--- config.mk ---
export PLATFORM = ihp-sg13g2
export DESIGN_NAME = sdram_port_arbiter
export DESIGN_NICKNAME = d
export VERILOG_FILES = /design/src/rtl/sdram_port_arbiter_pkg.sv /design/src/rtl/sdram_port_arbiter_burst_addr_ptr.sv /design/src/rtl/sdram_port_arbiter.sv
export SDC_FILE = /design/constraint.sdc
export NUM_CORES = 1
export LEC_CHECK = 0
export ABC_AREA = 1
export BUFFER_PORTS_ARGS = -buffer_cell sg13g2_buf_2
export CORE_MARGIN = 22
export CORE_UTILIZATION = 45
export DETAILED_ROUTE_END_ITERATION = 8
export PLACE_DENSITY = 0.71
export SYNTH_ARGS = -nofsm -noshare
export SYNTH_HDL_FRONTEND = slang
export SYNTH_SLANG_ARGS = --single-unit
--- constraint.sdc ---
create_clock -name CLK -period 1.4 [get_ports CLK]
set_clock_uncertainty 0.2 [all_clocks]
set_input_delay 0.07 -clock CLK [delete_from_list [all_inputs] [get_ports CLK]]
set_output_delay 0.07 -clock CLK [all_outputs]
set_load 0.005 [all_outputs]
--- src/rtl/sdram_port_arbiter_pkg.sv ---
// Shared encodings for the SDRAM two-port arbiter: decoder commands, FSM states,
// port identifiers and the arbitration rule.
package sdram_port_arbiter_pkg;

  typedef enum logic [2:0] {
    CMD_NOP    = 3'b000,
    CMD_READA  = 3'b001,
    CMD_WRITEA = 3'b010
  } cmd_t;

  typedef enum logic [1:0] {
    ST_IDLE  = 2'd0,
    ST_ISSUE = 2'd1,
    ST_GAP   = 2'd2
  } state_t;

  typedef enum logic {
    PORT_WR = 1'b0,
    PORT_RD = 1'b1
  } port_t;

  // Urgent read overrides; a tie goes to the port that was not served last.
  function automatic port_t pick_winner(input logic wr_req, input logic rd_req,
                                        input logic rd_urgent, input port_t last);
    if (rd_urgent && rd_req)  return PORT_RD;
    else if (wr_req && rd_req) return (last == PORT_WR) ? PORT_RD : PORT_WR;
    else if (wr_req)           return PORT_WR;
    else                       return PORT_RD;
  endfunction

endpackage

--- src/rtl/sdram_port_arbiter_burst_addr_ptr.sv ---
// Burst start-address pointer confined to the window [BASE, MAX); wraps to BASE
// rather than issuing a burst that would cross MAX.
module burst_addr_ptr #(
  parameter int ASIZE = 23,
  parameter int BASE  = 0,
  parameter int MAX   = 640*480,
  parameter int BURST = 256
) (
  input  logic             clk,
  input  logic             rst_n,
  input  logic             i_load,
  input  logic             i_adv,
  output logic [ASIZE-1:0] o_ptr
);

  localparam logic [ASIZE-1:0] L_BASE  = ASIZE'(BASE);
  localparam logic [ASIZE:0]   L_BURST = (ASIZE+1)'(BURST);
  localparam logic [ASIZE:0]   L_MAX   = (ASIZE+1)'(MAX);

  logic [ASIZE-1:0] r_ptr;
  logic [ASIZE:0]   w_sum;
  logic [ASIZE:0]   w_end;
  logic [ASIZE-1:0] w_next;

  // One extra bit keeps the end-of-next-burst compare free of overflow.
  assign w_sum  = {1'b0, r_ptr} + L_BURST;
  assign w_end  = w_sum + L_BURST;
  assign w_next = (w_end > L_MAX) ? L_BASE : w_sum[ASIZE-1:0];

  always_ff @(posedge clk or negedge rst_n) begin
    if (!rst_n) begin
      r_ptr <= L_BASE;
    end else if (i_load) begin
      r_ptr <= L_BASE;
    end else if (i_adv) begin
      r_ptr <= w_next;
    end
  end

  assign o_ptr = r_ptr;

endmodule

--- src/rtl/sdram_port_arbiter.sv ---
// Two-port (camera write / display read) scheduler sharing one SDRAM command
// decoder; one burst command outstanding at a time, gated by SDRAM init.
module sdram_port_arbiter
  import sdram_port_arbiter_pkg::*;
#(
  parameter int ASIZE   = 23,
  parameter int BURST   = 256,
  parameter int WR_BASE = 0,
  parameter int WR_MAX  = 640*480,
  parameter int RD_BASE = 0,
  parameter int RD_MAX  = 640*480
) (
  input  logic             CLK,
  input  logic             RESET_N,
  input  logic             Sdram_Init_Done,
  input  logic             WR_REQ,
  input  logic             WR_LOAD,
  input  logic             RD_REQ,
  input  logic             RD_URGENT,
  input  logic             RD_LOAD,
  output logic [2:0]       CMD,
  output logic [ASIZE-1:0] ADDR,
  input  logic             CMD_ACK,
  output logic             WR_GNT,
  output logic             RD_GNT,
  output logic             WR_DONE,
  output logic             RD_DONE,
  output logic [1:0]       DBG_STATE
);

  // Handshake: CMD != NOP acts as valid, CMD_ACK as a single-cycle ready. CMD and
  // ADDR hold until the accept edge; CMD_ACK outside ISSUE is ignored.
  state_t           r_state;
  cmd_t             r_cmd;
  logic [ASIZE-1:0] r_addr;
  port_t            r_win;
  port_t            r_last;
  logic             r_wr_gnt, r_rd_gnt, r_wr_done, r_rd_done;

  logic [ASIZE-1:0] w_wr_ptr, w_rd_ptr;
  logic             w_accept, w_wr_adv, w_rd_adv;
  port_t            w_win;

  assign w_accept = (r_state == ST_ISSUE) && CMD_ACK;
  assign w_wr_adv = w_accept && (r_win == PORT_WR);
  assign w_rd_adv = w_accept && (r_win == PORT_RD);
  assign w_win    = pick_winner(WR_REQ, RD_REQ, RD_URGENT, r_last);

  burst_addr_ptr #(.ASIZE(ASIZE), .BASE(WR_BASE), .MAX(WR_MAX), .BURST(BURST)) u_wr_ptr (
    .clk(CLK), .rst_n(RESET_N), .i_load(WR_LOAD), .i_adv(w_wr_adv), .o_ptr(w_wr_ptr)
  );

  burst_addr_ptr #(.ASIZE(ASIZE), .BASE(RD_BASE), .MAX(RD_MAX), .BURST(BURST)) u_rd_ptr (
    .clk(CLK), .rst_n(RESET_N), .i_load(RD_LOAD), .i_adv(w_rd_adv), .o_ptr(w_rd_ptr)
  );

  always_ff @(posedge CLK or negedge RESET_N) begin
    if (!RESET_N) begin
      r_state   <= ST_IDLE;
      r_cmd     <= CMD_NOP;
      r_addr    <= '0;
      r_win     <= PORT_WR;
      r_last    <= PORT_WR;
      r_wr_gnt  <= 1'b0;
      r_rd_gnt  <= 1'b0;
      r_wr_done <= 1'b0;
      r_rd_done <= 1'b0;
    end else begin
      r_wr_done <= 1'b0;
      r_rd_done <= 1'b0;
      case (r_state)
        ST_IDLE: begin
          if (Sdram_Init_Done && (WR_REQ || RD_REQ)) begin
            r_win    <= w_win;
            r_last   <= w_win;
            r_cmd    <= (w_win == PORT_RD) ? CMD_READA : CMD_WRITEA;
            r_addr   <= (w_win == PORT_RD) ? w_rd_ptr : w_wr_ptr;
            r_wr_gnt <= (w_win == PORT_WR);
            r_rd_gnt <= (w_win == PORT_RD);
            r_state  <= ST_ISSUE;
          end
        end
        ST_ISSUE: begin
          if (CMD_ACK) begin
            r_cmd     <= CMD_NOP;
            r_wr_gnt  <= 1'b0;
            r_rd_gnt  <= 1'b0;
            r_wr_done <= (r_win == PORT_WR);
            r_rd_done <= (r_win == PORT_RD);
            r_state   <= ST_GAP;
          end
        end
        ST_GAP:  r_state <= ST_IDLE;
        default: r_state <= ST_IDLE;
      endcase
    end
  end

  assign CMD       = r_cmd;
  assign ADDR      = r_addr;
  assign WR_GNT    = r_wr_gnt;
  assign RD_GNT    = r_rd_gnt;
  assign WR_DONE   = r_wr_done;
  assign RD_DONE   = r_rd_done;
  assign DBG_STATE = r_state;

endmodule

==> out/metrics.csv, run 1 <==
metric;value;unit
Hold Vio Cnt, Final;0;
share of cells above drive strength 1;0.2010;
dpl hpwl;6350;microns
f_max;647.8;MHz
crit-path cells;nand2_2, nor2b_2, nand3_1, nor3_2, buf_2, nand3_1, nand2_2, a21oi_2, nor2_2, buf_8, inv_4, o21ai_1;
first-pass GRT wire length;13220;microns
final core utilization;0.5891;
failing checks;setup timing;
Vias/cell;5.420;
Critical Path RT;1.30;ns
cell count after synthesis;281;
Synth Register Bits;40;
sequential fraction of the synthesis area;0.5005;
1st-iter DRT viols;110;
Min-Delay Path Class;input pin to register;
Synth Flop Type;dfrbpq_1;
WL per Instance;21.24;microns
DRC viols;0;
CTS clock-pin slew for the worst setup and hold paths;0.04;ns
Detail Route Antenna Nets;0;
peak supply drop;3.078;mV
Worst Path Arrival;1.44;ns
width of the die;137.3;microns
max-fanout violation count;0;
First-pass DRT Iterations;4;
gp weighted congestion;0.5307;
# Max-Cap Violations;0;
Worst path slowest cell;dfrbpq_2;
tap cell count;0;
Mapped Area;0.003915;sq mm
largest net degree at the start of global routing;9;
outcome;complete, but fails checks;
final WL;8241;microns
Die Y-Extent;137.3;microns
cell with the most instances after synthesis;nand2_1;
final period utilization;1.103;
dpl cell area;0.004540;sq mm
post-route cell area;0.004977;sq mm
I/O Pins;41;
Period minus WS final;1.544;ns
CTS Sinks;40;
Crit path max-delay family;simple AND/OR/NAND/NOR gates;
die area;0.01885;sq mm
antenna cells;0;
Buf/Inv on CP;3;
htree depth;3;
Synth area leaders;dfrbpq_1 (50%), nand2_1 (13%), nand3_1 (5.6%), inv_1 (5.0%), nor2_1 (5.0%);
Synth warnings;1;
grt ovf;0;
Worst Path Max Fanout;6;
Startpoint Class;register;
max incr delay on CP;0.20;ns
pre-CTS setup slack;-0.1480;ns
final setup fails;11;
core area;0.008448;sq mm
Synth top area share;0.5005;
Avg Inst Size Synth;13.93;sq um
CTS tree;built;
Slew headroom;0.9038;
Yosys cell types;24;
leak pwr;0.2398;uW
Slew @ Worst Pin;0.2413;ns
critical path class;register to register;
pwr/cell area;546.1;mW/mm^2
Synth area leader;dfrbpq_1;
number of global-route vias before repair;2163;
CTS Buffer Depth;2;
row cnt;24;
Slew Viols, Final;0;
clock latency on the worst-skew pair;0.23;ns
RSZ-0062 raised after global routing;yes;
clk root buf;buf_4;
Initial Util;0.4635;
final net count;392;
CTS Buf Count;9;
top cells by count, synth;nand2_1 (68), dfrbpq_1 (40), inv_1 (36);
initial antenna violation count;0;
GRT Overall Usage;0.06175;
vias;2103;
crit end category;register;
setup ws final;-0.1438;ns
IO buf count;27;
Area Overhead vs Synth;27.11;%
==> final cells by class <==
cell class	count	area, sq um
fillers	468	3471
tie cells	13	94.35
flip-flops and latches	40	1965
clock buffers	16	181.4
inverters	37	210.5
repair buffers	97	852.8
multi-input cells	185	1673
==> metal layers <==
| layer | routed length (microns) | GRT usage | up-vias |
|---|---|---|---|
| Metal1 | - | - | 1116 |
| Metal2 | 4222 | 0.1537 | 951 |
| Metal3 | 3865 | 0.09985 | 36 |
| Metal4 | 152 | 0 | 0 |
| Metal5 | 0 | 0 | - |
==> flip-flops by register name, summed over array words and instances (netlist names) <==
name / flops
ADDR: 11
u_rd_ptr.o_ptr: 11
u_wr_ptr.o_ptr: 11
CMD: 2
DBG_STATE: 2
RD_DONE: 1
WR_DONE: 1
r_last: 1
==> repair_timing <==
action / in CTS / in global routing
endpoints found under the setup margin: 12 / 23
hold buffers: 5 / 0
pin swaps: 5 / 6
gates resized for setup: 3 / 17
endpoints found under the hold margin: 26 / 0
setup buffers: 5 / 6
==> power breakdown <==
group | switching [uW] | total [uW] | internal, uW
clock | 268 | 560 | 292
combinational | 217 | 394 | 178
sequential | 50.0 | 1760 | 1710
==> through the flow <==
stage	hold slack, ns	setup TNS (ns)	instances	power (uW)
3_5_place_dp	0.02273	-1.415	356	2135
6_report	0.01338	-1.371	388	2718
5_1_grt	0.06511	-2.776	388	2831
3_3_place_gp	0.02519	-0.7925	356	2123
2_1_floorplan	-0.04913	-0.03550	293	1952
4_1_cts	0.007850	-1.153	382	2713
==> worst paths after layout <==
path                                                   to  depth (start not counted)  slack, ns                           from
setup / recovery           u_wr_ptr.o_ptr[15]$_DFFE_PN0P_                         12      -0.14  u_wr_ptr.o_ptr[9]$_DFFE_PN0P_
max in group asynchronous               RD_DONE$_DFF_PN0_                          4       0.36                        RESET_N
setup reg to reg           u_wr_ptr.o_ptr[15]$_DFFE_PN0P_                         12      -0.14  u_wr_ptr.o_ptr[9]$_DFFE_PN0P_
min in group asynchronous            ADDR[14]$_DFFE_PN0P_                          2       0.24                        RESET_N
hold / removal                        ADDR[9]$_DFFE_PN0P_                          6       0.01                         WR_REQ
hold reg to reg                        CMD[0]$_DFFE_PN0P_                          2       0.11             CMD[0]$_DFFE_PN0P_
==> tightest hold or removal path, stage by stage <==
cell	delay (ns)
buf_2	0.06
inv_1	0.03
a21oi_1	0.08
nor2_2	0.07
nand2_1	0.04
nand3_1	0.05
==> cells in the final DEF, fill, tap and decap left out, types with 2 or more instances in the layout <==
cell / instances
dfrbpq_1: 37
buf_1: 61
xor2_1: 2
a21oi_1: 5
buf_8: 2
nand4_1: 6
buf_2: 35
nor2_1: 20
nor2_2: 11
buf_4: 10
o21ai_1: 18
xnor2_1: 6
nor3_2: 2
tielo: 13
nand2_1: 64
a21oi_2: 3
nor2b_1: 2
inv_1: 34
dlygate4sd3_1: 5
a22oi_1: 6
nor3_1: 4
inv_2: 2
nand3_1: 24
dfrbpq_2: 3
nand2_2: 7
==> logic make-up after synthesis <==
logic type             share of synthesized area
flip-flops                                0.5005
AND/OR/NAND/NOR                           0.3035
buffers and inverters                    0.08620
XOR/XNOR                                 0.02966
AO/OA/AOI/OAI                            0.07826
other                                   0.001854
No activity file was read; power rests on OpenSTA's default activity.
==> inputs of run 2 (changes only) <==
--- a/config.mk
+++ b/config.mk
@@ -10,7 +10,8 @@
 export CORE_MARGIN = 22
 export CORE_UTILIZATION = 45
 export DETAILED_ROUTE_END_ITERATION = 8
-export PLACE_DENSITY = 0.71
+export PLACE_DENSITY = 0.68
 export SYNTH_ARGS = -nofsm -noshare
 export SYNTH_HDL_FRONTEND = slang
+export SYNTH_HIERARCHICAL = 1
 export SYNTH_SLANG_ARGS = --single-unit
==> constraint.sdc (replaced) <==
create_clock -name CLK -period 1.4 [get_ports CLK]
set_clock_uncertainty 0.2 [all_clocks]
set_input_delay 0.07 -clock CLK [delete_from_list [all_inputs] [get_ports CLK]]
set_output_delay 0.07 -clock CLK [all_outputs]
set_load 0.01 [all_outputs]
==> out/metrics.csv, run 2 <==
metric;value;unit
DRC viols;0;
pwr/cell area;582.4;mW/mm^2
die area;0.02441;sq mm
largest net degree at the start of global routing;9;
Synth warnings;5;
compound-cell area share of the yosys netlist;0.03393;
IO buf count;39;
peak supply drop;5.703;mV
Min-Delay Path Class;input pin to register;
gp weighted congestion;0.4936;
Multi-input gate area;0.002547;sq mm
Synth Register Bits;52;
CTS Buf Count;9;
largest family of logic cells by synthesized area;simple AND/OR/NAND/NOR gates;
CTS tree;built;
number of global-route vias before repair;2787;
clock latency on the worst-skew pair;0.23;ns
antenna cells;0;
most frequent cells in the layout;nand2_1 (90), nand3_1 (66), buf_1 (51);
CTS Buffer Depth;2;
final setup fails;0;
worst hold slack;0.03601;ns
Yosys cell types;25;
Buf/Inv on CP;0;
Worst Path Arrival;1.29;ns
clk root buf;buf_4;
Hold Vio Cnt, Final;0;
Vias/cell;5.481;
commonest non-fill, non-tap cell in the layout;nand2_1;
fin cells;507;
core area;0.01226;sq mm
final period utilization;0.9882;
Critical Path RT;1.31;ns
sequential fraction of the synthesis area;0.4494;
Synth area leaders;dfrbpq_1 (45%), nand2_1 (12%), nand3_1 (11%), inv_1 (3.9%), nand4_1 (3.8%);
Period minus WS final;1.384;ns
cell count after synthesis;410;
max incr delay on CP;0.21;ns
Worst Path Max Fanout;8;
tap cell count;0;
grt ovf;0;
RSZ-0062 raised after global routing;yes;
I/O Pins;41;
crit-path cells;nand2_1, nor2_2, nand2_1, nor3_1, nand3_1, nand3_1, nand2_2, nand2_2, a21oi_1;
Synth Flop Type;dfrbpq_1;
share of cells above drive strength 1;0.2150;
vias;2779;
Slew headroom;0.8939;
critical path class;register to register;
Die Y-Extent;156.2;microns
simple-gate share of the synthesized area;0.3851;
WL per Instance;20.72;microns
cell with the most instances after synthesis;nand2_1;
Slew @ Worst Pin;0.2661;ns
dpl hpwl;8168;microns
top cells by count, synth;nand2_1 (93), nand3_1 (66), dfrbpq_1 (52);
Placed Instances;481;
max-fanout violation count;0;
CTS Sinks;52;
Mapped Area;0.005668;sq mm
Area Overhead vs Synth;15.68;%
width of the die;156.2;microns
first-pass GRT wire length;16490;microns
mux cell area share after synthesis;0;
1st-iter DRT viols;190;
First-pass DRT Iterations;4;
Synth top area share;0.4494;
FF/Latch Area;0.002566;sq mm
Startpoint Class;register;
Avg Inst Size Synth;13.82;sq um
outcome;finished, final reports clean;
row cnt;29;
final WL;10500;microns
leak pwr;0.3813;uW
worst reg2reg setup slack;0.02;ns
Synth area leader;dfrbpq_1;
final net count;514;
GRT Overall Usage;0.05883;
total power;3819;uW
max reg flops;23;
htree depth;3;
Crit path max-delay family;simple AND/OR/NAND/NOR gates;
Detail Route Antenna Nets;0;
initial antenna violation count;0;
Worst path slowest cell;dfrbpq_2;
Slew Viols, Final;0;
f_max;722.8;MHz
CTS clock-pin slew for the worst setup and hold paths;0.05;ns
Initial Util;0.4623;
xor and xnor fraction of the mapped netlist area;0.02049;
# Max-Cap Violations;0;
crit end category;register;
number of fillers in the final layout;725;
-- run 2: changes by cell type in the layout (fill, tap and decap cells not counted), sizes merged, moves of 5 or more --
cell / previous run / this run
nand4: 6 / 20
o21ai: 18 / 2
nor2: 31 / 26
a21oi: 8 / 18
a22oi: 6 / 0
nand2: 71 / 102
tielo: 13 / 25
dfrbpq: 40 / 52
inv: 37 / 46
nand2b: 1 / 23
nand3: 24 / 66
buf: 108 / 103
-- run 2: final cells by class --
class	instances	share of cell area
flip-flops and latches	52	0.3913
clock inverters	4	0.003320
repair buffers	100	0.1331
tie cells	25	0.02767
multi-input cells	275	0.3885
clock buffers	9	0.01992
inverters	42	0.03625
-- run 2: final timing paths --
check,startpoint,end,cells past startpoint
max,u_rd_ptr/o_ptr[9]$_DFFE_PN0P_,u_rd_ptr/o_ptr[9]$_DFFE_PN0P_,9
min,Sdram_Init_Done,ADDR[21]$_DFFE_PN0P_,6
max reg2reg,u_rd_ptr/o_ptr[9]$_DFFE_PN0P_,u_rd_ptr/o_ptr[9]$_DFFE_PN0P_,9
min reg2reg,ADDR[1]$_DFFE_PN0P_,ADDR[1]$_DFFE_PN0P_,2
max in group asynchronous,RESET_N,ADDR[2]$_DFFE_PN0P_,4
min in group asynchronous,RESET_N,u_rd_ptr/o_ptr[13]$_DFFE_PN0P_,2
-- run 2: where the power goes --
group,switching (uW),internal (uW)
registers,105,2390
clock network,327,246
logic,417,331
total,849,2970
-- run 2: metrics by stage --
| step | utilization | instance area, sq um | TNS (ns) | worst slack [ns] |
|---|---|---|---|---|
| floorplan | - | 5846 | 0 | 0.005384 |
| global placement | 0.5054 | 6196 | 0 | 0.05192 |
| detailed placement | 0.5054 | 6196 | 0 | 0.01328 |
| CTS | 0.5264 | 6454 | 0 | 0.01302 |
| global route | 0.5349 | 6557 | -0.9557 | -0.08839 |
| finish | 0.5349 | 6557 | 0 | 0.01649 |
-- run 2: timing repair --
action,in CTS,in global routing
endpoints found under the setup margin,3,22
setup buffers,1,6
hold endpoints to repair,35,0
hold buffers,6,0
pin swaps,1,9
gates resized for setup,0,19
-- run 2: cell families (layout without fill, tap and decap cells) --
group,after synthesis,count (layout)
AO/OA/AOI/OAI,20,20
XOR/XNOR,8,8
buffers and inverters,80,155
flip-flops,52,52
other,3,25
AND/OR/NAND/NOR,247,247
-- run 2: metal layers --
metal,wire [microns],up-vias,global-route usage
Metal5,0,-,0
Metal3,4546,37,0.09419
Metal2,5834,1229,0.1474
Metal1,-,1513,-
Metal4,122,0,0
-- run 2: worst min-delay path, cell delays in order --
cell     delay, ns
buf_2         0.06
nand2_1       0.05
nor2_2        0.04
buf_2         0.11
nand3_1       0.06
nand2_1       0.05
==> inputs of run 3 (changes only) <==
--- a/config.mk
+++ b/config.mk
@@ -11,6 +11,7 @@
 export CORE_UTILIZATION = 45
 export DETAILED_ROUTE_END_ITERATION = 8
 export PLACE_DENSITY = 0.68
+export RECOVER_POWER = 50
 export SYNTH_ARGS = -nofsm -noshare
 export SYNTH_HDL_FRONTEND = slang
 export SYNTH_HIERARCHICAL = 1
==> out/metrics.csv, run 3 (synthesis results as in run 2) <==
metric;value;unit
outcome;finished, final reports clean;
pre-CTS setup slack;0.01328;ns
Metal2 usage;0.1474;
GR Util Metal3;0.09419;
row cnt;29;
Slew @ Worst Pin;0.2611;ns
tap cell count;0;
clk root buf;buf_4;
Period minus WS final;1.381;ns
fin cells;507;
P_int;2917;uW
pwr/cell area;580.5;mW/mm^2
crit end category;register;
dpl hpwl;8168;microns
setup ws final;0.01937;ns
sw frac;0.2248;
Slew Viols, Final;0;
P_sw;846.0;uW
CTS tree;built;
f_max;724.3;MHz
WL per Instance;20.63;microns
# Max-Cap Violations;0;
most frequent cells in the layout;nand2_1 (90), buf_1 (84), nand3_1 (66);
Placed Instances;481;
GRT Overall Usage;0.05883;
Critical Path RT;1.31;ns
routing usage on Metal4;0;
critical path class;register to register;
CTS Buf Count;9;
final setup fails;0;
gp weighted congestion;0.4936;
busiest grt layer;Metal2;
leak pwr;0.3805;uW
IO buf count;39;
commonest non-fill, non-tap cell in the layout;nand2_1;
CTS Buffer Depth;2;
TNS Setup;0;ns
First-pass DRT Iterations;4;
largest net degree at the start of global routing;9;
grt ovf;0;
first-pass GRT wire length;16490;microns
final net count;514;
Worst Path Arrival;1.30;ns
peak supply drop;7.089;mV
RSZ-0062 raised after global routing;yes;
number of fillers in the final layout;746;
Hold Vio Cnt, Final;0;
Min-Delay Path Class;input pin to register;
final period utilization;0.9862;
clock latency on the worst-skew pair;0.23;ns
sequential share of power;0.662;
Vias/cell;5.499;
width of the die;156.2;microns
core area;0.01226;sq mm
Area Overhead vs Synth;14.37;%
initial antenna violation count;0;
die area;0.02441;sq mm
share of cells above drive strength 1;0.1499;
antenna cells;0;
vias;2788;
final core utilization;0.5288;
Initial Util;0.4623;
number of global-route vias before repair;2787;
CTS Sinks;52;
Hold Startpoint;Sdram_Init_Done;
max-fanout violation count;0;
crit path from;u_rd_ptr/o_ptr[9]$_DFFE_PN0P_;
Comb pwr share;0.184;
CTS clock-pin slew for the worst setup and hold paths;0.05;ns
htree depth;3;
Clock power frac;0.153;
Worst Path Max Fanout;8;
Die Y-Extent;156.2;microns
I/O Pins;41;
Slew headroom;0.8959;
max reg flops;23;
Startpoint Class;register;
1st-iter DRT viols;182;
DRC viols;0;
Detail Route Antenna Nets;0;
final WL;10460;microns
worst flop-to-flop path startpoint;u_rd_ptr/o_ptr[9]$_DFFE_PN0P_;
run 3: cell types whose count changed in the layout (fill, tap and decap cells not counted):
| cell | previous run | this run |
|---|---|---|
| buf_1 | 51 | 84 |
| buf_2 | 42 | 10 |
| buf_8 | 1 | 0 |
run 3: layout make-up:
cell class	instances	area, sq um	area share
clock buffer	9	130.6	0.02015
clock inverter	4	21.77	0.003359
inverter	42	237.7	0.03666
multi-input combinational	275	2547	0.3929
sequential	52	2566	0.3957
tie	25	181.4	0.02799
timing repair buffer	100	798.3	0.1231
run 3: what timing repair did:
item,CTS,global route
hold buffers,6,0
hold endpoints to repair,35,0
pin swaps,1,9
resized for setup,0,19
setup buffers,1,6
setup endpoints to repair,3,22
run 3: critical path: stages (launching register included):
cell,delay [ns]
dfrbpq_2,0.21
nand2_1,0.10
nor2_2,0.07
nand2_1,0.07
nor3_1,0.11
nand3_1,0.13
nand3_1,0.08
nand2_2,0.13
nand2_2,0.08
a21oi_1,0.07
run 3: layer usage:
metal   vias up  share of wire  routed length, microns
Metal5        -              0                       0
Metal2     1236           0.55                    5778
Metal4        0          0.014                     151
Metal1     1512              -                       -
Metal3       40           0.43                    4529
run 3: per-stage QoR:
stage	hold slack (ns)	total power [uW]	cell area (sq um)
floorplan	-0.04901	2935	5846
global placement	0.03371	3241	6196
detailed placement	0.02713	3262	6196
CTS	0.02410	3835	6454
global route	0.02967	3935	6483
finish	0.03585	3763	6483
run 3: power by group through the flow:
stage | clock network [uW] | registers (uW) | logic [uW]
finish | 577 | 2490 | 694
global route | 633 | 2510 | 787
CTS | 588 | 2490 | 754
detailed placement | 0 | 2520 | 741
global placement | 0 | 2510 | 729
floorplan | 0 | 2560 | 377
run 3: worst paths after layout:
check / to / slack (ns) / depth (start not counted)
setup / recovery: u_rd_ptr/o_ptr[9]$_DFFE_PN0P_ / 0.02 / 9
hold / removal: ADDR[21]$_DFFE_PN0P_ / 0.04 / 6
setup reg to reg: u_rd_ptr/o_ptr[9]$_DFFE_PN0P_ / 0.02 / 9
hold reg to reg: ADDR[1]$_DFFE_PN0P_ / 0.09 / 2
max in group asynchronous: ADDR[2]$_DFFE_PN0P_ / 0.12 / 4
min in group asynchronous: u_rd_ptr/o_ptr[13]$_DFFE_PN0P_ / 0.31 / 2
